This run uses the ASAP7 PDK with modified .lib files. The gates' delay, capacitance and power values were changed, so the results differ from those of the original ASAP7. The other PDK files (.lef, .gds, wire RC) are unchanged.

--- src/rtl/spi_dac_multi.sv ---
// spi_dac_multi
// Multi-channel SPI DAC writer. On a start request it captures one sample per
// channel plus a channel mask. It then sends one SPI mode-0 frame for each
// selected channel, lowest channel first. Each frame is {channel index,
// converted sample}, sent MSB first, and consecutive frames are separated by a
// chip-select-high gap.
//
// Ports
//   clk_i        : the only clock
//   reset_ni     : synchronous active-low reset
//   data_i       : N_CH signed samples, channel k at [k*DATA_W +: DATA_W]
//   ch_mask_i    : channel select mask, bit k selects channel k
//   start_i      : level request; exactly one burst runs per assertion
//   is_idle_o    : high only in IDLE
//   done_o       : one-cycle pulse on entry to DONE
//   spi_clk_o    : SPI clock, idles low
//   spi_mosi_o   : SPI data, MSB first, 0 whenever chip select is high
//   spi_cs_o     : active-low chip select
//   dac_reset_no : DAC reset, a combinational copy of reset_ni
//   state_dbg_o  : current FSM state encoding, for observation only
//
// Handshake: start_i is sampled only in IDLE. While DONE, the block waits for
// start_i to drop before returning to IDLE, so a held request cannot start a
// second burst.
module spi_dac_multi #(
  parameter int DATA_W     = 16,
  parameter int N_CH       = 4,
  parameter int ADDR_W     = 2,
  parameter int CLK_DIV    = 1,
  parameter int OFFSET_BIN = 1,
  parameter int GAP_CYC    = 2
) (
  input  logic                   clk_i,
  input  logic                   reset_ni,
  input  logic [N_CH*DATA_W-1:0] data_i,
  input  logic [N_CH-1:0]        ch_mask_i,
  input  logic                   start_i,
  output logic                   is_idle_o,
  output logic                   done_o,
  output logic                   spi_clk_o,
  output logic                   spi_mosi_o,
  output logic                   spi_cs_o,
  output logic                   dac_reset_no,
  output logic [2:0]             state_dbg_o
);

  localparam int FRAME_W = ADDR_W + DATA_W;
  localparam int BIT_W   = $clog2(FRAME_W);
  localparam logic [BIT_W-1:0] BIT_TOP = BIT_W'(FRAME_W - 1);

  typedef enum logic [2:0] {
    IDLE    = 3'd0,
    CS_DOWN = 3'd1,
    CLK_LO  = 3'd2,
    CLK_HI  = 3'd3,
    GAP     = 3'd4,
    DONE    = 3'd5
  } state_e;

  state_e                   state_q, state_d;
  logic [N_CH*DATA_W-1:0]   data_q, data_d;
  logic [N_CH-1:0]          mask_q, mask_d;
  logic [ADDR_W-1:0]        ch_q, ch_d;
  logic [BIT_W-1:0]         bit_q, bit_d;
  logic [7:0]               cnt_q, cnt_d;
  logic                     done_q, done_d;

  logic                     first_found, next_found;
  logic [ADDR_W-1:0]        first_ch, next_ch;
  logic [DATA_W-1:0]        sample, conv;
  logic [FRAME_W-1:0]       frame;
  logic                     cs_active;

  // Lowest set bit of the incoming mask, and the lowest set bit of the
  // captured mask strictly above the current channel. Scanning downward lets
  // the last hit, which is the lowest index, win.
  always_comb begin
    first_found = 1'b0;
    first_ch    = '0;
    next_found  = 1'b0;
    next_ch     = '0;
    for (int k = N_CH - 1; k >= 0; k--) begin
      if (ch_mask_i[k]) begin
        first_found = 1'b1;
        first_ch    = ADDR_W'(k);
      end
      if (mask_q[k] && (k > int'(ch_q))) begin
        next_found = 1'b1;
        next_ch    = ADDR_W'(k);
      end
    end
  end

  // Frame assembly for the current channel.
  always_comb begin
    sample = '0;
    for (int k = 0; k < N_CH; k++) begin
      if (ch_q == ADDR_W'(k)) sample = data_q[k*DATA_W +: DATA_W];
    end
    conv = sample;
    // Inverting the MSB maps two's complement onto offset binary.
    if (OFFSET_BIN != 0) conv[DATA_W-1] = ~sample[DATA_W-1];
    frame = {ch_q, conv};
  end

  always_comb begin
    state_d = state_q;
    data_d  = data_q;
    mask_d  = mask_q;
    ch_d    = ch_q;
    bit_d   = bit_q;
    cnt_d   = cnt_q;
    case (state_q)
      IDLE: begin
        if (start_i) begin
          data_d = data_i;
          mask_d = ch_mask_i;
          if (first_found) begin
            ch_d    = first_ch;
            bit_d   = BIT_TOP;
            state_d = CS_DOWN;
          end else begin
            state_d = DONE;
          end
        end
      end
      CS_DOWN: begin
        cnt_d   = '0;
        state_d = CLK_LO;
      end
      CLK_LO: begin
        if (cnt_q == 8'(CLK_DIV - 1)) begin
          cnt_d   = '0;
          state_d = CLK_HI;
        end else begin
          cnt_d = cnt_q + 8'd1;
        end
      end
      CLK_HI: begin
        if (cnt_q == 8'(CLK_DIV - 1)) begin
          cnt_d = '0;
          if (bit_q != '0) begin
            // The next bit appears on entry to CLK_LO.
            bit_d   = bit_q - 1'b1;
            state_d = CLK_LO;
          end else if (next_found) begin
            ch_d    = next_ch;
            state_d = GAP;
          end else begin
            state_d = DONE;
          end
        end else begin
          cnt_d = cnt_q + 8'd1;
        end
      end
      GAP: begin
        if (cnt_q == 8'(GAP_CYC - 1)) begin
          cnt_d   = '0;
          bit_d   = BIT_TOP;
          state_d = CS_DOWN;
        end else begin
          cnt_d = cnt_q + 8'd1;
        end
      end
      DONE: begin
        if (!start_i) state_d = IDLE;
      end
      default: state_d = IDLE;
    endcase
    done_d = (state_d == DONE) && (state_q != DONE);
  end

  always_ff @(posedge clk_i) begin
    if (!reset_ni) begin
      state_q <= IDLE;
      data_q  <= '0;
      mask_q  <= '0;
      ch_q    <= '0;
      bit_q   <= '0;
      cnt_q   <= '0;
      done_q  <= 1'b0;
    end else begin
      state_q <= state_d;
      data_q  <= data_d;
      mask_q  <= mask_d;
      ch_q    <= ch_d;
      bit_q   <= bit_d;
      cnt_q   <= cnt_d;
      done_q  <= done_d;
    end
  end

  assign cs_active    = (state_q == CS_DOWN) || (state_q == CLK_LO) || (state_q == CLK_HI);
  assign spi_cs_o     = ~cs_active;
  assign spi_clk_o    = (state_q == CLK_HI);
  assign spi_mosi_o   = cs_active & frame[bit_q];
  assign is_idle_o    = (state_q == IDLE);
  assign done_o       = done_q;
  assign dac_reset_no = reset_ni;
  assign state_dbg_o  = state_q;

endmodule
--- config.mk ---
export PLATFORM = asap7
export DESIGN_NAME = spi_dac_multi
export DESIGN_NICKNAME = d
export VERILOG_FILES = /design/src/rtl/spi_dac_multi.sv
export SDC_FILE = /design/constraint.sdc
export NUM_CORES = 1
export LEC_CHECK = 0
export BC_NLDM_LIB_FILES = /design/modified/asap7sc7p5t_AO_RVT_FF_nldm_211120.lib /design/modified/asap7sc7p5t_INVBUF_RVT_FF_nldm_220122.lib /design/modified/asap7sc7p5t_OA_RVT_FF_nldm_211120.lib /design/modified/asap7sc7p5t_SIMPLE_RVT_FF_nldm_211120.lib /design/modified/asap7sc7p5t_SEQ_RVT_FF_nldm_220123.lib
export BUFFER_PORTS_ARGS = -buffer_cell BUFx2_ASAP7_75t_R
export CAP_MARGIN = 20
export CORE_ASPECT_RATIO = 0.7
export CORE_MARGIN = 1
export CORE_UTILIZATION = 40
export CORNER = BC
export DETAILED_ROUTE_END_ITERATION = 10
export GPL_ROUTABILITY_DRIVEN = 0
export PLACE_DENSITY = 0.58
export REMOVE_ABC_BUFFERS = 1
export SLEW_MARGIN = 20
export SYNTH_ARGS = -nofsm -noshare
export SYNTH_HDL_FRONTEND = slang
export SYNTH_SLANG_ARGS = --single-unit
--- constraint.sdc ---
# times in ps, capacitances in fF
create_clock -name clk_i -period 570 [get_ports clk_i]
set_input_delay 28.5 -clock clk_i [delete_from_list [all_inputs] [get_ports clk_i]]
set_output_delay 28.5 -clock clk_i [all_outputs]
set_load 1 [all_outputs]
--- asap7_excerpts/config.mk ---
# Some lines of asap7/config.mk
# A value set with ?= is a default, which the design's own settings replace.
export DONT_USE_CELLS          = *x1p*_ASAP7* *xp*_ASAP7*
export DONT_USE_CELLS          += SDF* ICG*
export MIN_ROUTING_LAYER       ?= M2
export MIN_CLK_ROUTING_LAYER   ?= M4
export MAX_ROUTING_LAYER       ?= M7
--- asap7_excerpts/tech.lef ---
# Some lines of asap7/lef/asap7_tech_1x_201209.lef
LAYER M1
  TYPE ROUTING ;
  DIRECTION VERTICAL ;
  PITCH 0.036 ;
  WIDTH 0.018 ;
END M1
LAYER M2
  TYPE ROUTING ;
  DIRECTION HORIZONTAL ;
  WIDTH 0.018 ;
  PITCH 0.045 0.036 ;
END M2
LAYER M3
  TYPE ROUTING ;
  DIRECTION VERTICAL ;
  PITCH 0.036 ;
  WIDTH 0.018 ;
END M3
LAYER M4
  TYPE ROUTING ;
  DIRECTION HORIZONTAL ;
  PITCH 0.048 ;
  WIDTH 0.024 ;
END M4
LAYER M5
  TYPE ROUTING ;
  DIRECTION VERTICAL ;
  PITCH 0.048 ;
  WIDTH 0.024 ;
END M5
LAYER M6
  TYPE ROUTING ;
  DIRECTION HORIZONTAL ;
  PITCH 0.064 ;
  WIDTH 0.032 ;
END M6
LAYER M7
  TYPE ROUTING ;
  DIRECTION VERTICAL ;
  PITCH 0.064 ;
  WIDTH 0.032 ;
  TYPE ROUTING ;
  DIRECTION VERTICAL ;
END M7
# Some lines of asap7/lef/asap7sc7p5t_28_R_1x_220121a.lef
SITE asap7sc7p5t
  CLASS CORE ;
  SIZE 0.054 BY 0.270 ;
END asap7sc7p5t
--- asap7_excerpts/setRC.tcl ---
# Some lines of asap7/setRC.tcl
# kohm/um and fF/um, for estimates until the routed wires are extracted.
set_layer_rc -layer M2 -resistance 4.62311E-02 -capacitance 1.84542E-01
set_layer_rc -layer M3 -resistance 3.63251E-02 -capacitance 1.53955E-01
set_layer_rc -layer M4 -resistance 2.03083E-02 -capacitance 1.89434E-01
set_layer_rc -layer M5 -resistance 1.93005E-02 -capacitance 1.71593E-01
set_layer_rc -layer M6 -resistance 1.18619E-02 -capacitance 1.76146E-01
set_layer_rc -layer M7 -resistance 1.25311E-02 -capacitance 1.47030E-01
set_wire_rc -signal -resistance 3.23151E-02 -capacitance 1.73323E-01
set_wire_rc -clock -resistance 5.13971E-02 -capacitance 1.44549E-01
--- asap7_excerpts/modified/cells.lib ---
/* modified .lib (not the original values) */
/* An excerpt, not the whole library; the values are the modified ones that the flow read. Cells:
   for some kinds of gate, the type with the most instances after synthesis of the first run. Some
   cells of the worst setup path after synthesis of the first run are included. Delay tables are
   given for some arcs of that path, cut to the rows and columns near its slews and loads. Of an
   arc's conditions, only those that set its delay on the path are kept. Further tables are
   examples, with their first few index points only. Units and nominal conditions, the same in each
   file, are given once. Other cells, attributes and tables are omitted. */
/* /design/modified/asap7sc7p5t_AO_RVT_FF_nldm_211120.lib (modified) */
library (asap7sc7p5t_AO_RVT_FF_nldm_211120) {
  delay_model : table_lookup;
  capacitive_load_unit (1,ff);
  leakage_power_unit : "1pW";
  time_unit : "1ps";
  voltage_unit : "1V";
  input_threshold_pct_fall : 50;
  input_threshold_pct_rise : 50;
  nom_voltage : 0.77;
  output_threshold_pct_fall : 50;
  output_threshold_pct_rise : 50;
  slew_lower_threshold_pct_fall : 10;
  slew_lower_threshold_pct_rise : 10;
  slew_upper_threshold_pct_fall : 90;
  slew_upper_threshold_pct_rise : 90;
  lu_table_template (delay_template_7x7_x1) {
    variable_1 : input_net_transition;
    variable_2 : total_output_net_capacitance;
  }
  cell (AO21x1_ASAP7_75t_R) {
    area : 0.08748;
    leakage_power () {
      value : 78.7345;
    }
    pin (Y) {
      direction : output;
      function : "(A1 * A2) + (B)";
    }
    pin (A1) {
      direction : input;
      capacitance : 0.868011;
      rise_capacitance : 0.868011;
      fall_capacitance : 0.856236;
    }
    pin (A2) {
      direction : input;
      capacitance : 0.887842;
      rise_capacitance : 0.887842;
      fall_capacitance : 0.887601;
    }
    pin (B) {
      direction : input;
      capacitance : 0.888248;
      rise_capacitance : 0.877545;
      fall_capacitance : 0.888248;
    }
  }
  cell (AOI21x1_ASAP7_75t_R) {
    area : 0.11664;
    pin (Y) {
      direction : output;
      function : "(!A1 * !B) + (!A2 * !B)";
      timing () {
        related_pin : "B";
        timing_sense : negative_unate;
        timing_type : combinational;
        when : "(A1 * !A2)";
        cell_fall (delay_template_7x7_x1) {
          index_1 ("10, 20");
          index_2 ("0.36, 0.72, 1.44");
          values ( \
            "6.33539, 7.39705, 9.25914", \
            "7.90015, 9.32178, 11.7346" \
          );
        }
      }
    }
    pin (A1) {
      direction : input;
      capacitance : 1.73571;
      rise_capacitance : 1.71259;
      fall_capacitance : 1.73571;
    }
    pin (A2) {
      direction : input;
      capacitance : 1.52568;
      rise_capacitance : 1.52438;
      fall_capacitance : 1.52568;
    }
    pin (B) {
      direction : input;
      capacitance : 1.73827;
      rise_capacitance : 1.73827;
      fall_capacitance : 1.73478;
    }
  }
}
/* /design/modified/asap7sc7p5t_INVBUF_RVT_FF_nldm_220122.lib (modified) */
library (asap7sc7p5t_INVBUF_RVT_FF_nldm_211120) {
  lu_table_template (delay_template_7x7_x1) {
    variable_1 : input_net_transition;
    variable_2 : total_output_net_capacitance;
  }
  cell (BUFx2_ASAP7_75t_R) {
    area : 0.0729;
    leakage_power () {
      value : 119.161;
    }
    pin (Y) {
      direction : output;
      function : "A";
    }
    pin (A) {
      direction : input;
      capacitance : 0.732843;
      rise_capacitance : 0.732843;
      fall_capacitance : 0.732417;
    }
  }
  cell (BUFx4f_ASAP7_75t_R) {
    area : 0.11664;
    pin (Y) {
      direction : output;
      function : "A";
      timing () {
        related_pin : "A";
        timing_sense : positive_unate;
        timing_type : combinational;
        cell_rise (delay_template_7x7_x1) {
          index_1 ("5, 10, 20");
          index_2 ("5.76, 11.52");
          values ( \
            "12.9143, 16.5086", \
            "14.2305, 17.8512", \
            "16.5572, 20.162" \
          );
        }
      }
    }
    pin (A) {
      direction : input;
      capacitance : 1.38424;
      rise_capacitance : 1.38424;
      fall_capacitance : 1.38353;
    }
  }
  cell (INVx1_ASAP7_75t_R) {
    area : 0.04374;
    leakage_power () {
      value : 34.247;
    }
    pin (Y) {
      direction : output;
      function : "!A";
      timing () {
        related_pin : "A";
        timing_sense : negative_unate;
        timing_type : combinational;
        cell_rise (delay_template_7x7_x1) {
          index_1 ("5, 10, 20");
          index_2 ("0.72, 1.44");
          values ( \
            "5.5599, 7.67398", \
            "7.14212, 9.4742", \
            "9.38125, 12.479" \
          );
        }
      }
    }
    pin (A) {
      direction : input;
      capacitance : 0.793111;
      rise_capacitance : 0.793066;
      fall_capacitance : 0.793111;
    }
  }
}
/* /design/modified/asap7sc7p5t_OA_RVT_FF_nldm_211120.lib (modified) */
library (asap7sc7p5t_OA_RVT_FF_nldm_211120) {
  lu_table_template (delay_template_7x7_x1) {
    variable_1 : input_net_transition;
    variable_2 : total_output_net_capacitance;
  }
  power_lut_template (power_template_7x7_x1) {
    variable_1 : input_transition_time;
    variable_2 : total_output_net_capacitance;
  }
  cell (OA211x2_ASAP7_75t_R) {
    area : 0.11664;
    leakage_power () {
      value : 82.4025;
    }
    pin (Y) {
      direction : output;
      function : "(A1 * B * C) + (A2 * B * C)";
      timing () {
        related_pin : "A1";
        timing_sense : positive_unate;
        timing_type : combinational;
        cell_rise (delay_template_7x7_x1) {
          index_1 ("5, 10");
          index_2 ("1.44, 2.88");
          values ( \
            "25.3603, 29.139", \
            "27.2201, 30.8734" \
          );
        }
      }
      internal_power () {
        related_pin : "C";
        when : "(!A1 * A2 * B)";
        rise_power (power_template_7x7_x1) {
          index_1 ("5, 10, 20");
          index_2 ("1.44, 2.88, 5.76");
          values ( \
            "0.287826, 0.295351, 0.306932", \
            "0.285157, 0.292427, 0.304108", \
            "0.281844, 0.287986, 0.291568" \
          );
        }
      }
    }
    pin (A1) {
      direction : input;
      capacitance : 0.665634;
      rise_capacitance : 0.660066;
      fall_capacitance : 0.665634;
    }
    pin (A2) {
      direction : input;
      capacitance : 0.701615;
      rise_capacitance : 0.701182;
      fall_capacitance : 0.701615;
    }
    pin (B) {
      direction : input;
      capacitance : 0.537531;
      rise_capacitance : 0.537531;
      fall_capacitance : 0.529258;
    }
    pin (C) {
      direction : input;
      capacitance : 0.550131;
      rise_capacitance : 0.550131;
      fall_capacitance : 0.540145;
    }
  }
}
/* /design/modified/asap7sc7p5t_SIMPLE_RVT_FF_nldm_211120.lib (modified) */
library (asap7sc7p5t_SIMPLE_RVT_FF_nldm_250407) {
  lu_table_template (delay_template_7x7) {
    variable_1 : input_net_transition;
    variable_2 : total_output_net_capacitance;
  }
  power_lut_template (power_template_7x7) {
    variable_1 : input_transition_time;
    variable_2 : total_output_net_capacitance;
  }
  cell (AND2x2_ASAP7_75t_R) {
    area : 0.08748;
    cell_leakage_power : 96.8729;
    leakage_power () {
      value : 96.8729;
    }
    pin (Y) {
      direction : output;
      function : "(A * B)";
      timing () {
        related_pin : "B";
        timing_sense : positive_unate;
        timing_type : combinational;
        cell_rise (delay_template_7x7) {
          index_1 ("5, 10");
          index_2 ("1.44, 2.88");
          values ( \
            "12.9518, 15.187", \
            "14.2466, 16.472" \
          );
        }
      }
    }
    pin (A) {
      direction : input;
      capacitance : 0.831325;
      rise_capacitance : 0.831325;
      fall_capacitance : 0.814727;
    }
    pin (B) {
      direction : input;
      capacitance : 0.848206;
      rise_capacitance : 0.846924;
      fall_capacitance : 0.848206;
    }
  }
  cell (NAND2x1_ASAP7_75t_R) {
    area : 0.08748;
    cell_leakage_power : 56.9578;
    leakage_power () {
      value : 56.9578;
    }
    pin (Y) {
      direction : output;
      function : "(!A) + (!B)";
      timing () {
        related_pin : "A";
        timing_sense : negative_unate;
        timing_type : combinational;
        cell_rise (delay_template_7x7) {
          index_1 ("5, 10, 20");
          index_2 ("0.72, 1.44");
          values ( \
            "7.59984, 9.56206", \
            "9.2061, 11.18", \
            "12.0484, 14.3971" \
          );
        }
      }
      internal_power () {
        related_pin : "B";
        rise_power (power_template_7x7) {
          index_1 ("5, 10, 20");
          index_2 ("0.72, 1.44");
          values ( \
            "0.258992, 0.283162", \
            "0.236216, 0.257186", \
            "0.228164, 0.240709" \
          );
        }
      }
    }
    pin (A) {
      direction : input;
      capacitance : 1.06819;
      rise_capacitance : 1.06819;
      fall_capacitance : 1.03486;
    }
    pin (B) {
      direction : input;
      capacitance : 1.06974;
      rise_capacitance : 1.06815;
      fall_capacitance : 1.06974;
    }
  }
  cell (NOR2x1_ASAP7_75t_R) {
    area : 0.08748;
    cell_leakage_power : 33.0285;
    leakage_power () {
      value : 33.0285;
    }
    pin (Y) {
      direction : output;
      function : "(!A * !B)";
      timing () {
        related_pin : "A";
        timing_sense : negative_unate;
        timing_type : combinational;
        cell_rise (delay_template_7x7) {
          index_1 ("5, 10, 20");
          index_2 ("0.72, 1.44");
          values ( \
            "7.89409, 10.0919", \
            "9.31204, 11.58", \
            "11.1388, 13.8429" \
          );
        }
      }
    }
    pin (A) {
      direction : input;
      capacitance : 1.23107;
      rise_capacitance : 1.18961;
      fall_capacitance : 1.23107;
    }
    pin (B) {
      direction : input;
      capacitance : 1.24773;
      rise_capacitance : 1.24773;
      fall_capacitance : 1.24552;
    }
  }
  cell (OR3x1_ASAP7_75t_R) {
    area : 0.08748;
    cell_leakage_power : 82.2716;
    leakage_power () {
      value : 82.2716;
    }
    pin (Y) {
      direction : output;
      function : "(A) + (B) + (C)";
      timing () {
        related_pin : "C";
        timing_sense : positive_unate;
        timing_type : combinational;
        cell_fall (delay_template_7x7) {
          index_1 ("10, 20, 40");
          index_2 ("1.44, 2.88, 5.76");
          values ( \
            "35.7258, 42.2835, 53.6587", \
            "38.3298, 44.8905, 56.2756", \
            "42.3883, 49.1385, 60.6845" \
          );
        }
      }
    }
    pin (A) {
      direction : input;
      capacitance : 0.62101;
      rise_capacitance : 0.62101;
      fall_capacitance : 0.619844;
    }
    pin (B) {
      direction : input;
      capacitance : 0.582528;
      rise_capacitance : 0.571387;
      fall_capacitance : 0.582528;
    }
    pin (C) {
      direction : input;
      capacitance : 0.613955;
      rise_capacitance : 0.601505;
      fall_capacitance : 0.613955;
    }
  }
  cell (XNOR2x2_ASAP7_75t_R) {
    area : 0.16038;
    cell_leakage_power : 200.675;
    leakage_power () {
      value : 200.675;
    }
    pin (Y) {
      direction : output;
      function : "(A * B) + (!A * !B)";
    }
    pin (A) {
      direction : input;
      capacitance : 1.55843;
      rise_capacitance : 1.5492;
      fall_capacitance : 1.55843;
    }
    pin (B) {
      direction : input;
      capacitance : 1.46065;
      rise_capacitance : 1.46065;
      fall_capacitance : 1.32223;
    }
  }
  cell (XOR2x2_ASAP7_75t_R) {
    area : 0.16038;
    pin (Y) {
      direction : output;
      function : "(A * !B) + (!A * B)";
      timing () {
        related_pin : "B";
        timing_sense : non_unate;
        timing_type : combinational;
        cell_rise (delay_template_7x7) {
          index_1 ("20, 40, 80");
          index_2 ("1.44, 2.88");
          values ( \
            "28.9193, 31.5952", \
            "33.4367, 36.1007", \
            "40.0218, 42.6893" \
          );
        }
      }
    }
    pin (A) {
      direction : input;
      capacitance : 1.43399;
      rise_capacitance : 1.32296;
      fall_capacitance : 1.43399;
    }
    pin (B) {
      direction : input;
      capacitance : 1.55771;
      rise_capacitance : 1.55771;
      fall_capacitance : 1.54829;
    }
  }
}
/* /design/modified/asap7sc7p5t_SEQ_RVT_FF_nldm_220123.lib (modified) */
library (asap7sc7p5t_SEQ_RVT_FF_nldm_220123) {
  lu_table_template (delay_template_7x7) {
    variable_1 : input_net_transition;
    variable_2 : total_output_net_capacitance;
  }
  power_lut_template (passive_power_template_7x1) {
    variable_1 : input_transition_time;
  }
  cell (DFFHQNx1_ASAP7_75t_R) {
    area : 0.2916;
    leakage_power () {
      value : 138.642;
    }
    pin (QN) {
      direction : output;
      function : "IQN";
      timing () {
        related_pin : "CLK";
        timing_sense : non_unate;
        timing_type : rising_edge;
        cell_rise (delay_template_7x7) {
          index_1 ("5, 10");
          index_2 ("0.72, 1.44, 2.88, 5.76");
          values ( \
            "28.6917, 31.5233, 36.153, 43.9021", \
            "30.0286, 32.8264, 37.4614, 45.2279" \
          );
        }
      }
    }
    pin (CLK) {
      direction : input;
      capacitance : 0.741254;
      rise_capacitance : 0.734778;
      fall_capacitance : 0.741254;
      internal_power () {
        when : "(!D * !QN)";
        fall_power (passive_power_template_7x1) {
          index_1 ("5, 10, 20");
          values ( \
            "0.970818, 0.962981, 0.956007" \
          );
        }
      }
    }
    pin (D) {
      direction : input;
      capacitance : 0.882317;
      rise_capacitance : 0.882317;
      fall_capacitance : 0.879344;
    }
    ff (IQN,IQNN) {
      clocked_on : "CLK";
      next_state : "!D";
    }
  }
}
(results with the modified .lib)
Yosys cells after proc, flatten, opt, wreduce, memory -nomap -nowiden

Index checks and enable logic that the tools add are counted.

Bits of input ports: 71
Logic and storage cells: 95
Register bits after elaboration: 87

Magnitude comparators: 4
Equal/unequal tests: 18
Bitwise operators: 3
Reduce and logical (&&, ||, !) cells: 17
Add/sub/neg operators: 2
Multiplexer cells: 44

Operators by type and width:

| cell                                                                     | number |
|---|---|
| 16-bit 2-to-1 mux                                                        | 4 |
| 5-bit 2-to-1 mux                                                         | 5 |
| 2-bit 2-to-1 mux                                                         | 12 |
| 8-bit case mux with 3 select lines                                       | 1 |
| 3-bit 2-to-1 mux                                                         | 7 |
| 3-bit case mux with 6 select lines                                       | 1 |
| 8-bit 2-to-1 mux                                                         | 2 |
| 5-bit case mux with 3 select lines                                       | 1 |
| 6-bit AND reduction                                                      | 2 |
| 3-bit equality test (second input constant)                              | 3 |
| 1-bit 2-to-1 mux                                                         | 9 |
| 8-bit by 1-bit adder with 8-bit output (second input constant)           | 1 |
| 8-bit by 1-bit equality test with 1-bit output (second input constant)   | 1 |
| 8-bit zero test                                                          | 1 |
| 2-bit by 1-bit inequality test with 1-bit output (second input constant) | 4 |
| 3-bit by 2-bit equality test with 1-bit output (second input constant)   | 2 |
| 5-bit by 6-bit < comparator with 1-bit output (second input constant)    | 1 |
| 2-bit inequality test (second input constant)                            | 3 |
| 3-bit nonzero test                                                       | 2 |
| 1-bit binary-select mux with 5-bit select                                | 1 |
| 5-bit nonzero test                                                       | 1 |
| 5-bit by 1-bit subtractor with 5-bit output (second input constant)      | 1 |
| 2-bit equality test (second input constant)                              | 2 |
| 2-bit greater-than comparator (first input constant)                     | 2 |
| 14 further kinds                                                         | 19 |

Depth between registers and ports, before layout

Gate-level depths: netlist of the first run.

Word-level depth: 11
Mapped depth: 10
Depth with buffers taken out: 8

Worst setup path after synthesis of the first run

OpenSTA, ideal clock, no wires.

Path type: register to register
From: reg state_q[2], in the netlist state_dbg_o[2]
To: reg cnt_q[7]
Clock period less this slack: 304.0 ps
Required time: 557.2 ps
Data arrival time: 291.2 ps
Stages on the path, launching flop included: 9
Library setup time: 12.8 ps
Path slack: 266.0 ps
Cells stage by stage: DFFHQNx1 > BUFx4f > AOI21x1 > OR3x1 > OR3x1 > OR3x2 > OR3x1 > XOR2x2 > AND2x2

Cells in the longest elaborated chain, start to end: 3

RTL lines:

| element                                                                         | line | RTL |
|---|---|---|
| start, declared                                                                 | 60   | `state_e state_q, state_d;` |
| start signal, assigned                                                          | 183  | `state_q <= state_d;` |
| 3-bit by 2-bit equality test with 1-bit output                                  | 113  | `case (state_q)` |
| 2-bit OR reduction (no line)                                                    | --   |  |
| 8-bit case mux with 3 select lines / 3-bit nonzero test (equally long branches) | --   |  |
| end signal, assigned                                                            | 188  | `cnt_q <= cnt_d;` |
| end, declared                                                                   | 65   | `logic [7:0] cnt_q, cnt_d;` |

Parallel ways exist; a longest one is shown, timed or not.
A chain may end at the register's enable or synchronous reset.

Worst setup path in the final report of the first run

From: reg ch_q[0]
To: out spi_mosi_o

Cells in the longest elaborated chain, start to end: 9

RTL lines:

| element                                     | line | RTL |
|---|---|---|
| start, declared                             | 63   | `logic [ADDR_W-1:0] ch_q, ch_d;` |
| start signal, assigned                      | 186  | `ch_q <= ch_d;` |
| 2-bit zero test                             | 98   | `if (ch_q == ADDR_W'(k)) sample = data_q[k*DATA_W +: DATA_W];` |
| 16-bit 2-to-1 mux (4 in a row)              | 98   |  |
| 1-bit NOT                                   | 102  | `if (OFFSET_BIN != 0) conv[DATA_W-1] = ~sample[DATA_W-1];` |
| 1-bit binary-select mux with 5-bit select * | 196  | `assign spi_mosi_o = cs_active & frame[bit_q];` |
| 1-bit 2-to-1 mux (implied by the code) *    | 196  |  |
| 1-bit AND *                                 | 196  |  |
| end, declared                               | 41   | `output logic spi_mosi_o,` |

Every way passes the cells marked *; elsewhere a longest branch is shown, timed or not. The select of a mux whose other input is x is not followed.

Use of the excerpt's cells after synthesis of the first run

Cells by type:

| cell type        | number | total area (um^2) |
|---|---|---|
| OA211x2          | 92     | 10.731 |
| DFFHQNx1         | 86     | 25.078 |
| NAND2x1          | 81     | 7.086 |
| BUFx2            | 41     | 2.989 |
| INVx1            | 37     | 1.618 |
| AO21x1           | 35     | 3.062 |
| AND2x2           | 24     | 2.100 |
| OR3x1            | 14     | 1.225 |
| NOR2x1           | 6      | 0.525 |
| AOI21x1          | 3      | 0.350 |
| XNOR2x2          | 2      | 0.321 |
| XOR2x2           | 2      | 0.321 |
| BUFx4f           | 1      | 0.117 |
| other types (22) | 75     | 8.733 |
| all cells        | 499    | 64.254 |

Worst setup path after synthesis of the first run, arc by arc

OpenSTA, ideal clock, no wires.

Path type: register to register
Launch clock arrival: 0.0 ps

Arcs:

| cell type | pins      | transitions  | input slew (ps) | load (fF) | arc delay (ps) |
|---|---|---|---|---|---|
| DFFHQNx1  | CLK to QN | rise to rise | 0.0             | 2.33      | 33.1 |
| BUFx4f    | A to Y    | rise to rise | 19.3            | 10.62     | 19.4 |
| AOI21x1   | B to Y    | rise to fall | 16.8            | 0.61      | 8.3 |
| OR3x1     | C to Y    | fall to fall | 10.4            | 3.11      | 43.3 |
| OR3x1     | C to Y    | fall to fall | 30.9            | 3.11      | 48.1 |
| OR3x2     | C to Y    | fall to fall | 31.3            | 4.37      | 52.5 |
| OR3x1     | C to Y    | fall to fall | 27.5            | 2.43      | 44.4 |
| XOR2x2    | B to Y    | fall to rise | 26.4            | 0.85      | 29.3 |
| AND2x2    | B to Y    | rise to rise | 7.7             | 0.88      | 12.8 |

Data arrival time: 291.2 ps
Required time: 557.2 ps
Path slack: 266.0 ps

(results with the modified .lib)
==> results of run 1 <==
## area by class of cell
cell class	instances	area, um^2
sequential	86	25.1
clock buffer	9	0.919
tap	76	2.22
inverter	39	1.74
fill	832	84.6
timing repair buffer	81	6.05
clock inverter	6	0.437
multi-input combinational	330	34.1
## cells in the mapped netlist, drive strengths merged, types with 8 or more instances
library cell | n | area share [%]
BUF | 44 | 5.3
INV | 39 | 2.7
OR3 | 15 | 2.1
AO21 | 35 | 4.8
NAND2 | 81 | 11
AND3 | 13 | 1.8
OA21 | 8 | 1.3
AND2 | 24 | 3.3
DFFHQN | 86 | 39
AO32 | 8 | 1.5
OA211 | 92 | 17
## metal layers
metal | vias up | share of wire (%) | wire length (um) | track usage [%]
M6 | 0 | 0 | 0 | 0
M5 | 0 | 2.8 | 38 | 2.02
M7 | - | 0 | 0 | 0
M2 | 2522 | 49 | 651 | 20.3
M1 | 1870 | - | - | -
M4 | 43 | 8.0 | 107 | 3.37
M3 | 227 | 40 | 539 | 11.8
## report_power, final
part | internal (uW) | total (uW) | switching (uW)
registers | 364 | 402 | 37.4
clock network | 37.8 | 143 | 105
logic | 136 | 256 | 120
total | 538 | 800 | 262
## per-stage QoR
| step | power (uW) | instances | worst slack, ps | hold WS (ps) |
|---|---|---|---|---|
| 6_report | 800 | 627 | 79.0 | 6.65 |
| 5_1_grt | 821 | 627 | 62.6 | 4.52 |
| 3_3_place_gp | 664 | 612 | 137 | 43.7 |
| 2_1_floorplan | 645 | 455 | 62.8 | 28.9 |
| 4_1_cts | 798 | 627 | 79.0 | 6.43 |
| 3_5_place_dp | 665 | 612 | 132 | 43.7 |
## cell families (layout without fill, tap and decap cells)
kind of cell,after synthesis,after routing,synth area share [%]
AND/OR/NAND/NOR,157,157,21.9
XOR/XNOR,4,4,0.998
AO/OA/AOI/OAI,169,169,30.1
buffers and inverters,83,135,7.99
flip-flops,86,86,39.0
## flip-flops by register name (all words and copies together), names as in the netlist
register,cells
state_dbg_o,3
bit_q,5
data_q,64
mask_q,3
cnt_q,8
done_o,1
ch_q,2
## worst min path at each step
stage | endpoint | slack, ps | depth (start not counted)
6_report | data_q[15] | 7 | 2
5_1_grt | data_q[22] | 5 | 2
4_1_cts | data_q[46] | 6 | 2
3_5_place_dp | cnt_q[4] | 44 | 2
3_3_place_gp | cnt_q[4] | 44 | 2
2_1_floorplan | cnt_q[0] | 29 | 1
## worst reg2reg max path: cells and delay by family (launching register included)
family	cells	stage delay, ps
simple gates	2	122
buf+inv	1	47
flops	1	60
compound gates	1	164
==> flow_summary_export.csv, run 1 <==
group,metric,value,unit
run_status,outcome,"finished, final reports clean",
worst_hold_path,hold_class,"primary input to flip-flop",
yosys,synth.avg_cell_area,0.129,um^2
worst_setup_path,crit_fanout,26,
worst_setup_path,critPathBufInv,2,
layout,fin_util,45.5,%
grt,overflow,0,
worst_setup_path,cp_slowest_stage_delay,88,ps
grt,grt_pass1_vias,4256,
floorplanning,num_rows,38,
worst_setup_path,reg2reg_slack,175,ps
clock_network,cts_buffers,9,
yosys,yosysWarnings,1,
detailed_routing,first_pass_iters,4,
worst_setup_path,critical_path_class,"flip-flop to output pin",
layout,design_area,70.5,um^2
timing,finalCriticalPeriod,491,ps
floorplanning,die_h,12.6,um
power,max-vdd-ir-drop,0.00300,V
timing,setup_viol,0,
worst_setup_path,arrival,463,ps
grt,grt_max_degree,85,
timing,layout_worst_path_cycle_share,86.1,%
worst_setup_path,critPathSlowestCell,"DFFHQNx1",
detailed_routing,drt-wirelength-per-cell,2.13,um
timing,slew_headroom,17.5,%
clock_network,cts_max_path_buffers,2,
yosys,synth_ff_type,"DFFHQNx1",
power,power_leakage,0.0406,uW
detailed_routing,ant_nets,0,
clock_network,cts_resized,0,
floorplanning,die_w,17.1,um
clock_network,hold_buffers,0,
detailed_routing,via_per_inst,7.44,
yosys,synthArstFlopShare,0,%
detailed_routing,route.detailed.drc,0,
worst_setup_path,path_depth,8,
run,maxCapViolations,0,
layout,drive_above_1_share,43.2,%
timing,hold_viol,0,
clock_network,cts_sinks,86,
clock_network,clock_latency,47,ps
detailed_routing,drtIter0Drc,131,
clock_network,clockRootBuffer,"BUFx4",
yosys,syn_area,64.3,um^2
timing,finClkSkew,3.76,ps
floorplanning,core-area,155,um^2
timing,rsz0062_at_grt,"false",
worst_setup_path,startpoint_type,"flip-flop",
worst_setup_path,end_kind,"output pin",
placement,hpwl,915,um
yosys,ys_types,35,
timing,drv_slew,0,
yosys,synth_cells,499,
layout,final_common_cell,"OA211x2",
worst_setup_path,reg2reg_to,"data_q[11]",
timing,fmaxAchievable,2.04,GHz
layout,diodes,0,
layout,area_growth,9.78,%
worst_setup_path,crit_family,"compound AO/OA/AOI/OAI gates",
floorplanning,initial_core_util,41.4,%
grt,grt_usage,7.55,%
placement,port_buffers,79,
clock_network,cts_tree,"done",
worst_setup_path,r2r-start,"state_dbg_o[0]",
worst_setup_path,cp_cell_sequence,"INVx1 > OA211x2 > OR3x1 > OA211x2 > OR4x1 > AO32x1 > AO32x1 > BUFx2",
clock_network,clk_pin_slew,22,ps
power,powerDensity,11300,nW/um^2
yosys,ys_seq_elements,86,
floorplanning,io_pins,80,
clock_network,htreeDepth,3,
yosys,yosysSeqAreaShare,39.0,%
timing,worst_slew_pin_slew,264,ps
timing,finalSetupTns,0,ps
layout,fin_nets,618,
detailed_routing,dr_total_vias,4662,
worst_setup_path,crit_path_end,"spi_mosi_o",
layout,final_cell_mix,"OA211x2, DFFHQNx1, NAND2x1, BUFx2, INVx1",
worst_setup_path,ff2ff_path_depth,4,
placement,dpl_cell_area,69.2,um^2
worst_setup_path,critPathRequiredTime,542,ps
grt,grt_pass1_wl,2130,um
clock_network,postCtsSetupBuffers,0,
worst_hold_path,hp-start,"data_i[15]",
detailed_routing,drt-total-wl,1340,um
worst_setup_path,startpoint,"ch_q[0]",
floorplanning,dieArea,216,um^2
Note: power is estimated with default switching activity, not from simulation.
==> run 2: changes to the inputs <==
- CORE_UTILIZATION: 40 -> 60
- PLACE_DENSITY: 0.58 -> 0.82
(results with the modified .lib)
==> flow_summary_export.csv, run 2 (synthesis results as in run 1) <==
group,metric,value,unit
detailed_routing,drt-total-wl,1220,um
floorplanning,num_rows,31,
run,maxCapViolations,0,
power,p_comb_share,31.0,%
grt,overflow,0,
floorplanning,die_w,14.4,um
power,total_power,819,uW
detailed_routing,dr_total_vias,4744,
clock_network,cts_tree,"done",
clock_network,postCtsSetupBuffers,0,
placement,port_buffers,79,
power,power_leakage,0.0410,uW
clock_network,cts_max_path_buffers,2,
clock_network,cts_resized,0,
worst_setup_path,startpoint_type,"flip-flop",
timing,hold_viol,0,
floorplanning,core-area,103,um^2
clock_network,htreeDepth,3,
grt,grt_usage,9.84,%
floorplanning,io_pins,80,
layout,area_growth,10.1,%
detailed_routing,first_pass_iters,4,
timing,slew_headroom,36.8,%
layout,reg_top3,"data_q x64, cnt_q x8, bit_q x5",
worst_setup_path,critPathRequiredTime,542,ps
worst_setup_path,end_kind,"output pin",
layout,diodes,0,
timing,worst_slew_pin_slew,202,ps
timing,finalCriticalPeriod,490,ps
worst_setup_path,critical_path_class,"flip-flop to output pin",
layout,drive_above_1_share,43.4,%
timing,finClkSkew,3.88,ps
detailed_routing,ant_nets,0,
layout,largest_register_ffs,64,
power,pwr-share-clk,20.2,%
detailed_routing,via_per_inst,7.71,
clock_network,clk_pin_slew,27,ps
power,max-vdd-ir-drop,0.00238,V
grt,grt_pass1_wl,1960,um
timing,fmaxAchievable,2.04,GHz
clock_network,cts_buffers,9,
clock_network,clockRootBuffer,"BUFx4",
floorplanning,dieArea,153,um^2
power,pwr-share-seq,48.8,%
timing,rsz0062_at_grt,"false",
layout,regMostFlops,"data_q",
layout,final_cell_mix,"OA211x2, DFFHQNx1, NAND2x1, BUFx2, INVx1",
worst_setup_path,arrival,461,ps
detailed_routing,route.detailed.drc,0,
worst_setup_path,crit_fanout,26,
worst_hold_path,hold_class,"primary input to flip-flop",
clock_network,cts_sinks,86,
detailed_routing,drtIter0Drc,184,
layout,final_common_cell,"OA211x2",
timing,setup_viol,0,
detailed_routing,drt-wirelength-per-cell,1.99,um
floorplanning,die_h,10.7,um
floorplanning,initial_core_util,62.4,%
layout,fin_nets,619,
power,powerDensity,11600,nW/um^2
timing,drv_slew,0,
grt,grt_pass1_vias,4238,
timing,finalSetupTns,0,ps
grt,grt_max_degree,84,
placement,hpwl,849,um
power,internal_power,541,uW
power,p_sw_share,34.0,%
power,p_sw,279,uW
run_status,outcome,"finished, final reports clean",
clock_network,clock_latency,47,ps
clock_network,hold_buffers,0,
timing,layout_worst_path_cycle_share,85.9,%
## run 2: cell types whose count changed in the layout (fill, tap and decap cells not counted)
cell	previous run	this run
BUFx6f	2	1
BUFx3	0	2
CKINVDCx5p33	0	1
INVx3	2	0
INVx8	0	2
INVx2	4	2
INVx6	0	1
INVx5	0	1
## run 2: layer usage
| layer | vias to the layer above | global-route usage [%] | wire length, um |
|---|---|---|---|
| M7 | - | 0 | 0 |
| M1 | 1873 | - | - |
| M3 | 307 | 16.6 | 520 |
| M4 | 44 | 4.11 | 145 |
| M5 | 0 | 2.80 | 35 |
| M2 | 2520 | 24.9 | 522 |
| M6 | 0 | 0 | 0 |
## run 2: layout make-up
cell class              instances  area, um^2
multi-input cells             330        34.1
fillers                       538        32.3
flip-flops and latches         86        25.1
repair buffers                 82        6.08
well taps                      62        1.81
inverters                      39        1.74
clock inverters                 7        1.01
clock buffers                   9       0.919
## run 2: per-stage QoR
stage / hold WS, ps / util, % / cells / worst slack (ps) / instance area [um^2]
after floorplan: 28.9 / - / 455 / 62.8 / 60.9
after global placement: 43.2 / 66.8 / 599 / 144 / 68.8
after detailed placement: 44.2 / 66.8 / 599 / 132 / 68.8
after CTS: 6.17 / 68.6 / 615 / 78.4 / 70.7
after global routing: 4.64 / 68.6 / 615 / 67.2 / 70.7
final: 6.16 / 68.6 / 615 / 80.4 / 70.7
## run 2: path summary, 6_finish.rpt
| path | startpoint | endpoint | slack [ps] | depth (start not counted) |
|---|---|---|---|---|
| hold reg to reg | cnt_q[4] | cnt_q[4] | 45 | 2 |
| setup reg to reg | state_dbg_o[2] | cnt_q[7] | 201 | 7 |
| setup / recovery | ch_q[0] | spi_mosi_o | 80 | 8 |
| hold / removal | data_i[54] | data_q[54] | 6 | 2 |
## run 2: power by group through the flow
| stage | Combinational [uW] | Clock (uW) | Sequential [uW] |
|---|---|---|---|
| finish | 254 | 166 | 400 |
| global route | 263 | 173 | 402 |
| CTS | 251 | 166 | 399 |
| detailed placement | 250 | 0 | 411 |
| global placement | 248 | 0 | 411 |
| floorplan | 233 | 0 | 412 |
## run 2: worst max-delay path: stages, from the launching register on
cell and delay, ps:
DFFHQNx1 88, INVx1 68, OA211x2 69, OR3x1 33, OA211x2 38, OR4x1 41, AO32x1 30, AO32x1 28
BUFx2 13
==> run 3: changes to the inputs <==
- CORE_ASPECT_RATIO: 0.7 -> unset
(results with the modified .lib)
==> flow_summary_export.csv, run 3 (synthesis results as in run 1) <==
group,metric,value,unit
layout,drive_above_1_share,43.2,%
layout,final_cell_count_no_fill,627,
detailed_routing,first_pass_iters,4,
timing,hold_viol,0,
layout,final_cell_mix,"OA211x2, BUFx2, DFFHQNx1, NAND2x1, INVx1",
layout,regMostFlops,"data_q",
grt,gr-usage-m4,3.04,%
timing,finalCriticalPeriod,498,ps
timing,fmaxAchievable,2.01,GHz
worst_setup_path,r2r-start,"state_dbg_o[2]",
worst_setup_path,critPathRequiredTime,542,ps
clock_network,cts_buffers,9,
worst_hold_path,hold_class,"primary input to flip-flop",
clock_network,cts_resized,0,
placement,dpl_cell_area,69.2,um^2
detailed_routing,wl_m4,96,um
detailed_routing,wl_m2,447,um
worst_setup_path,startpoint_type,"flip-flop",
clock_network,hold_buffers,0,
run,maxCapViolations,0,
worst_setup_path,critical_path_class,"flip-flop to output pin",
worst_setup_path,crit_fanout,26,
timing,layout_setup_ws,71.8,ps
detailed_routing,drt-total-wl,1190,um
detailed_routing,drtIter0Drc,126,
detailed_routing,dr_total_vias,4686,
detailed_routing,drt-wirelength-per-cell,1.89,um
clock_network,clockRootBuffer,"BUFx2",
floorplanning,io_pins,80,
power,powerDensity,11100,nW/um^2
grt,grt_max_degree,84,
floorplanning,die_w,12.3,um
clock_network,cts_tree,"done",
grt,overflow,0,
floorplanning,core-area,106,um^2
timing,layout_worst_path_cycle_share,87.4,%
worst_setup_path,end_kind,"output pin",
clock_network,htreeDepth,3,
layout,area_growth,9.46,%
timing,finalSetupTns,0,ps
grt,grt_pass1_wl,1960,um
timing,drv_slew,0,
worst_setup_path,reg2reg_slack,200,ps
run_status,outcome,"finished, final reports clean",
detailed_routing,ant_nets,0,
clock_network,clk_pin_slew,34,ps
worst_setup_path,ff2ff_path_depth,7,
power,power_leakage,0.0403,uW
layout,reg_top3,"data_q x64, cnt_q x8, bit_q x5",
layout,fin_util,66.5,%
worst_setup_path,startpoint,"ch_q[0]",
layout,fin_nets,618,
clock_network,clock_latency,49,ps
detailed_routing,wl_m3,580,um
clock_network,cts_max_path_buffers,2,
placement,hpwl,838,um
worst_setup_path,reg2reg_to,"cnt_q[7]",
layout,largest_register_ffs,64,
timing,worst_slew_pin_slew,204,ps
timing,finClkSkew,4.85,ps
timing,setup_viol,0,
placement,port_buffers,79,
detailed_routing,route.detailed.drc,0,
worst_setup_path,crit_path_end,"spi_mosi_o",
layout,diodes,0,
timing,slew_headroom,36.3,%
floorplanning,initial_core_util,60.7,%
floorplanning,dieArea,152,um^2
grt,grt_pass1_vias,4411,
layout,final_common_cell,"OA211x2",
grt,grt_usage,9.78,%
grt,use_m3,19.1,%
grt,busiest_layer,"M2",
detailed_routing,via_per_inst,7.47,
worst_setup_path,arrival,470,ps
timing,rsz0062_at_grt,"false",
placement,preCtsSetupSlack,132,ps
power,max-vdd-ir-drop,0.00419,V
clock_network,cts_sinks,86,
floorplanning,num_rows,38,
grt,use_m2,21.8,%
placement,placed_cells,612,
layout,design_area,70.3,um^2
floorplanning,die_h,12.3,um
clock_network,postCtsSetupBuffers,0,
## run 3: final cells by class
class	count	area, um^2
timing repair buffer	81	6.05
sequential	86	25.1
tap	76	2.22
inverter	39	1.74
multi-input combinational	330	34.1
clock inverter	5	0.394
fill	588	35.5
clock buffer	10	0.758
## run 3: how the worst min path moves through the flow
stage | start | end | slack [ps] | cells after the start
2_1_floorplan | reset_ni | cnt_q[0] | 29 | 1
3_3_place_gp | cnt_q[4] | cnt_q[4] | 43 | 2
3_5_place_dp | cnt_q[4] | cnt_q[4] | 43 | 2
4_1_cts | data_i[15] | data_q[15] | 4 | 2
5_1_grt | data_i[15] | data_q[15] | 2 | 2
6_report | data_i[15] | data_q[15] | 6 | 2
## run 3: worst max-delay path, cell delays in order, from the launching register on
cell and delay (ps):
DFFHQNx1 87, INVx1 71, OA211x2 70, OR3x1 33
OA211x2 37, OR4x1 39, AO32x1 29, AO32x1 29
BUFx2 14
## run 3: stage by stage
step,total power [uW],hold slack (ps)
floorplan,645,28.9
global placement,661,43.4
detailed placement,662,43.4
CTS,783,3.84
global route,803,2.20
finish,781,5.73
## run 3: power breakdown
group,switching [uW],internal [uW],total [uW]
combinational,120,131,251
sequential,36.2,365,401
clock,102,27.2,129
total,258,524,781
## run 3: layer usage
layer	vias to the layer above	share of wire (%)
M1	1870	-
M2	2495	38
M3	260	49
M4	58	8.1
M5	3	4.9
M6	0	0.25
M7	-	0
